==> config.mk <==
export PLATFORM = asap7
export DESIGN_NAME = reg_file
export DESIGN_NICKNAME = d
export VERILOG_FILES = /design/src/rtl/mips_pkg.sv /design/src/rtl/reg_scoreboard.sv /design/src/rtl/reg_file.sv
export SDC_FILE = /design/constraint.sdc
export NUM_CORES = 2
export LEC_CHECK = 0
export BUFFER_PORTS_ARGS = -buffer_cell BUFx2_ASAP7_75t_R
export CAP_MARGIN = 40
export CORE_UTILIZATION = 40
export CORNER = BC
export DETAILED_ROUTE_END_ITERATION = 16
export HOLD_SLACK_MARGIN = 10.0
export PLACE_DENSITY = 0.63
export SLEW_MARGIN = 30
export SYNTH_ARGS = -nofsm -noshare
export SYNTH_HDL_FRONTEND = slang
export SYNTH_SLANG_ARGS = --single-unit
==> constraint.sdc <==
# times in ps, capacitances in fF
create_clock -name clk -period 2370 [get_ports clk]
set_clock_uncertainty 5 [all_clocks]
set_input_delay 0 -clock clk [delete_from_list [all_inputs] [get_ports clk]]
set_output_delay 0 -clock clk [all_outputs]
set_load 2 [all_outputs]
==> src/rtl/mips_pkg.sv <==
// rtl/mips_pkg.sv - shared register-file constants and the writeback destination mux
package mips_pkg;

  localparam int REG_W      = 32;
  localparam int REG_ADDR_W = 5;
  localparam int REG_ZERO   = 0;
  localparam int REG_RA     = 31;

  typedef enum logic [1:0] {
    DST_RT = 2'd0,
    DST_RD = 2'd1,
    DST_RA = 2'd2
  } dst_sel_e;

  // JAL links into the return-address register.
  function automatic logic [REG_ADDR_W-1:0] dst_mux(input logic [REG_ADDR_W-1:0] rt,
                                                    input logic [REG_ADDR_W-1:0] rd,
                                                    input dst_sel_e              sel);
    case (sel)
      DST_RT:  return rt;
      DST_RD:  return rd;
      default: return REG_ADDR_W'(REG_RA);
    endcase
  endfunction

endpackage

==> src/rtl/reg_scoreboard.sv <==
// rtl/reg_scoreboard.sv - pending-write scoreboard with source and WAW hazard detection
module reg_scoreboard
  import mips_pkg::*;
#(
  parameter int ADDR_W = REG_ADDR_W
) (
  input  logic              clk,
  input  logic              rst,
  input  logic [ADDR_W-1:0] rs_addr,
  input  logic [ADDR_W-1:0] rt_addr,
  input  logic              use_rs,
  input  logic              use_rt,
  input  logic              wr_en,
  input  logic [ADDR_W-1:0] wr_addr,
  input  logic              iss_valid,
  input  logic [ADDR_W-1:0] iss_dst,
  output logic              stall,
  output logic [31:0]       busy_mask
);

  logic [31:0] busy_q, busy_d;
  logic        hz_a, hz_b, hz_w, stall_c;

  always_comb begin
    // A writeback landing this cycle resolves the hazard it would otherwise raise.
    hz_a    = use_rs    & busy_q[rs_addr] & ~(wr_en & (wr_addr == rs_addr));
    hz_b    = use_rt    & busy_q[rt_addr] & ~(wr_en & (wr_addr == rt_addr));
    hz_w    = iss_valid & busy_q[iss_dst] & ~(wr_en & (wr_addr == iss_dst));
    stall_c = ~rst & (hz_a | hz_b | hz_w);

    busy_d = busy_q;
    if (wr_en) busy_d[wr_addr] = 1'b0;
    if (iss_valid && !stall_c && iss_dst != ADDR_W'(REG_ZERO)) busy_d[iss_dst] = 1'b1;
    busy_d[REG_ZERO] = 1'b0;
  end

  always_ff @(posedge clk or posedge rst) begin
    if (rst) busy_q <= '0;
    else     busy_q <= busy_d;
  end

  assign stall     = stall_c;
  assign busy_mask = busy_q;

endmodule

==> src/rtl/reg_file.sv <==
// rtl/reg_file.sv - two-read one-write register file with write bypass and issue scoreboard
module reg_file
  import mips_pkg::*;
#(
  parameter int DATA_W = REG_W,
  parameter int ADDR_W = REG_ADDR_W
) (
  input  logic              clk,
  input  logic              rst,
  input  logic [ADDR_W-1:0] rs_addr,
  input  logic [ADDR_W-1:0] rt_addr,
  input  logic              use_rs,
  input  logic              use_rt,
  output logic [DATA_W-1:0] rs_data,
  output logic [DATA_W-1:0] rt_data,
  input  logic              wr_en,
  input  logic [ADDR_W-1:0] wr_addr,
  input  logic [DATA_W-1:0] wr_data,
  input  logic              iss_valid,
  input  logic [ADDR_W-1:0] iss_dst,
  output logic              stall,
  output logic [31:0]       busy_mask
);

  localparam int NREG = 2 ** ADDR_W;
  localparam logic [ADDR_W-1:0] ZERO_A = ADDR_W'(REG_ZERO);

  logic [DATA_W-1:0] regs_q [NREG];
  logic [DATA_W-1:0] regs_d [NREG];

  always_comb begin
    regs_d = regs_q;
    if (wr_en && wr_addr != ZERO_A) regs_d[wr_addr] = wr_data;
    regs_d[REG_ZERO] = '0;
  end

  always_ff @(posedge clk or posedge rst) begin
    if (rst) begin
      for (int i = 0; i < NREG; i++) regs_q[i] <= '0;
    end else begin
      for (int i = 0; i < NREG; i++) regs_q[i] <= regs_d[i];
    end
  end

  // Same-cycle writeback is forwarded so decode never sees a stale operand.
  always_comb begin
    rs_data = '0;
    rt_data = '0;
    if (!rst && rs_addr != ZERO_A)
      rs_data = (wr_en && wr_addr == rs_addr) ? wr_data : regs_q[rs_addr];
    if (!rst && rt_addr != ZERO_A)
      rt_data = (wr_en && wr_addr == rt_addr) ? wr_data : regs_q[rt_addr];
  end

  reg_scoreboard #(
    .ADDR_W(ADDR_W)
  ) u_scoreboard (
    .clk       (clk),
    .rst       (rst),
    .rs_addr   (rs_addr),
    .rt_addr   (rt_addr),
    .use_rs    (use_rs),
    .use_rt    (use_rt),
    .wr_en     (wr_en),
    .wr_addr   (wr_addr),
    .iss_valid (iss_valid),
    .iss_dst   (iss_dst),
    .stall     (stall),
    .busy_mask (busy_mask)
  );

endmodule
==> results.json <==
{
  "outcome": "finished, final reports clean",
  "initial_core_util_pct": 40.3,
  "grt.overflow.total": 0,
  "cp_max_fo": 91,
  "yosysSeqAreaShare_pct": 39.3,
  "clkSinkCount": 1023,
  "num_rows": 183,
  "syn-instance-count": 7701,
  "first_iter_violations": 2812,
  "max_slew_margin_pct": 8.59,
  "fin_crit_ps": 562,
  "nets": 8665,
  "ant_nets": 0,
  "layout-drive-gt1-share_pct": 34.6,
  "finish.instance_area_um2": 1080,
  "io-pin-count": 155,
  "htree_levels": 2,
  "area_growth_pct": 9.62,
  "ctsRootBufferMaster": "BUFx16f",
  "async_reset_ff_share_pct": 100,
  "post_cts_resize_count": 0,
  "worstSetupStartpointType": "input pin",
  "clk_latency_ps": 81,
  "period_share_pct": 23.7,
  "drcViolationCount": 0,
  "path_class": "in -> out",
  "avgSynthCellArea_um2": 0.128,
  "grt_pass1_vias": 68624,
  "wire_per_inst_um": 3.71,
  "finalSetupViolations": 0,
  "drv_slew": 0,
  "portBuffers": 153,
  "syn_area_um2": 988,
  "arrival_ps": 557,
  "gp_congestion": 0.585,
  "postCtsHoldBufs": 302,
  "fin_util_pct": 44.2,
  "p_leak_nw": 597,
  "finalWirelength_mm": 33.7,
  "synth_ff_type": "DFFASRHQNx1",
  "fmax_mhz": 1780,
  "clkTransAtPathRegs_ps": 18,
  "cts_setup_buffers": 0,
  "dpl_cell_area_um2": 1030,
  "synth_seq_cells": 1023,
  "cp-end-kind": "primary output",
  "grt_start_max_net_pins": 113,
  "setup_tns_ps": 0,
  "rsz0062_at_grt": "no",
  "hp-class": "in -> reg",
  "track_usage_pct": 14.6,
  "num_vias": 83861,
  "synth_largest_area_cell": "DFFASRHQNx1",
  "clockBufferDepth": 3,
  "power_density_nw_per_um2": 2110,
  "finalNonFillerCells": 9102,
  "p_total_mw": 2.28,
  "required_ps": 2365,
  "cts_tree": "built",
  "synthTopCellsByCount": "NAND2x1, OA21x2, DFFASRHQNx1",
  "die_area_um2": 2670,
  "dp_hpwl_mm": 19.0,
  "drtPass1Iterations": 6,
  "fp.coreArea_um2": 2450,
  "synth_top_area_share_pct": 39.3,
  "grt_pass1_wl_mm": 46.8,
  "ys_warn_count": 1,
  "tightest_slew_ps": 293,
  "via_per_inst": 9.21,
  "maxCapViolations": 0,
  "synth_most_common_cell": "NAND2x1",
  "synth.area.top_cells": "DFFASRHQNx1, NAND2x1, OA21x2, OA211x2, AO21x1",
  "die_h_um": 51.7,
  "dp_cells": 8685,
  "cts_buffers": 55,
  "ys_types": 36,
  "hold_violations": 0,
  "antenna_cells": 0,
  "die_x_um": 51.7,
  "ir_drop_mv": 0.965
}
## critical path, cell delays in order
cell	delay (ps)
BUFx8	24
BUFx3	46
BUFx6f	32
BUFx6f	54
BUFx16f	30
OA211x2	52
OR3x1	22
AO33x2	31
INVx1	11
OA211x2	27
NAND2x1	8
OA211x2	29
BUFx2	17
## logic make-up after synthesis
logic type	Yosys count	share of synthesized area, %
other	2	0.00886
DFF	1023	39.3
AOI/OAI and AO/OA	3050	32.1
and+or+nand+nor	2162	19.2
xor gates and xnor gates	11	0.179
buffers and inverters	1453	9.21
## registers in the layout (all words and copies together), names as in the netlist
register / count
regs_q: 992
u_scoreboard.busy_mask: 31
## layer usage
metal / GRT usage, % / share of wire (%) / wire length (µm) / vias to the layer above
M1: - / - / - / 27151
M2: 34.7 / 33 / 11100 / 47600
M3: 29.0 / 47 / 16000 / 8503
M4: 5.24 / 17 / 5850 / 582
M5: 2.39 / 2.5 / 836 / 21
M6: 0.0344 / 0.056 / 19 / 4
M7: 0 / 0 / 0 / -
## power by group
part           leakage (nW)  total [mW]  switching, mW  internal (mW)
combinational           442       0.788          0.347          0.440
sequential              125       0.902          0.119          0.783
clock                  28.9       0.594          0.245          0.349
total                   597        2.28          0.712           1.57
## placed cells by master, fill, tap and decap left out, types with 11 or more instances in the layout
cell type	netlist	final
OA211x2	816	816
OR4x1	32	29
BUFx16f	0	74
AO221x1	83	83
BUFx24	0	50
BUFx3	72	78
BUFx2	703	459
TIEHIx1	1	1023
AO32x1	31	31
XOR2x2	11	11
INVx1	636	633
NAND2x1	1347	1323
AND3x1	123	115
AO21x1	915	915
NAND2x2	0	24
OA21x2	1081	1081
AO33x2	28	28
AND2x2	224	224
OR3x1	278	277
OR2x2	54	54
DFFASRHQNx1	1023	1023
INVx3	3	13
NOR2x1	97	97
OAI21x1	62	62
AOI21x1	18	18
BUFx6f	23	25
## metrics by stage
stage	setup WS (ps)	hold slack, ps
floorplan	969	-0.117
global placement	1854	11.9
detailed placement	1892	11.6
CTS	1893	10.2
global route	1811	17.0
finish	1808	23.7
## final timing paths
| path | startpoint | endpoint | slack (ps) | cells past startpoint |
|---|---|---|---|---|
| setup / recovery | rt_addr[0] | rt_data[9] | 1808 | 13 |
| hold / removal | wr_addr[1] | regs_q[186] | 24 | 7 |
| setup reg to reg | u_scoreboard.busy_mask[30] | u_scoreboard.busy_mask[8] | 2065 | 10 |
| hold reg to reg | regs_q[903] | regs_q[903] | 43 | 2 |
| max in group asynchronous | rst | regs_q[166] | 1984 | 12 |
| min in group asynchronous | rst | u_scoreboard.busy_mask[18] | 33 | 8 |
## final cells by class
cell class | instances | area (µm²)
Inverter | 642 | 28.4
Multi-Input combinational cell | 5223 | 511
Clock inverter | 14 | 1.43
Tap cell | 458 | 13.4
Sequential cell | 1023 | 388
Timing Repair Buffer | 638 | 68.8
Clock buffer | 80 | 27.5
Tie cell | 1024 | 44.8
Fill cell | 11986 | 1370
(Power assumes the default switching activity.)
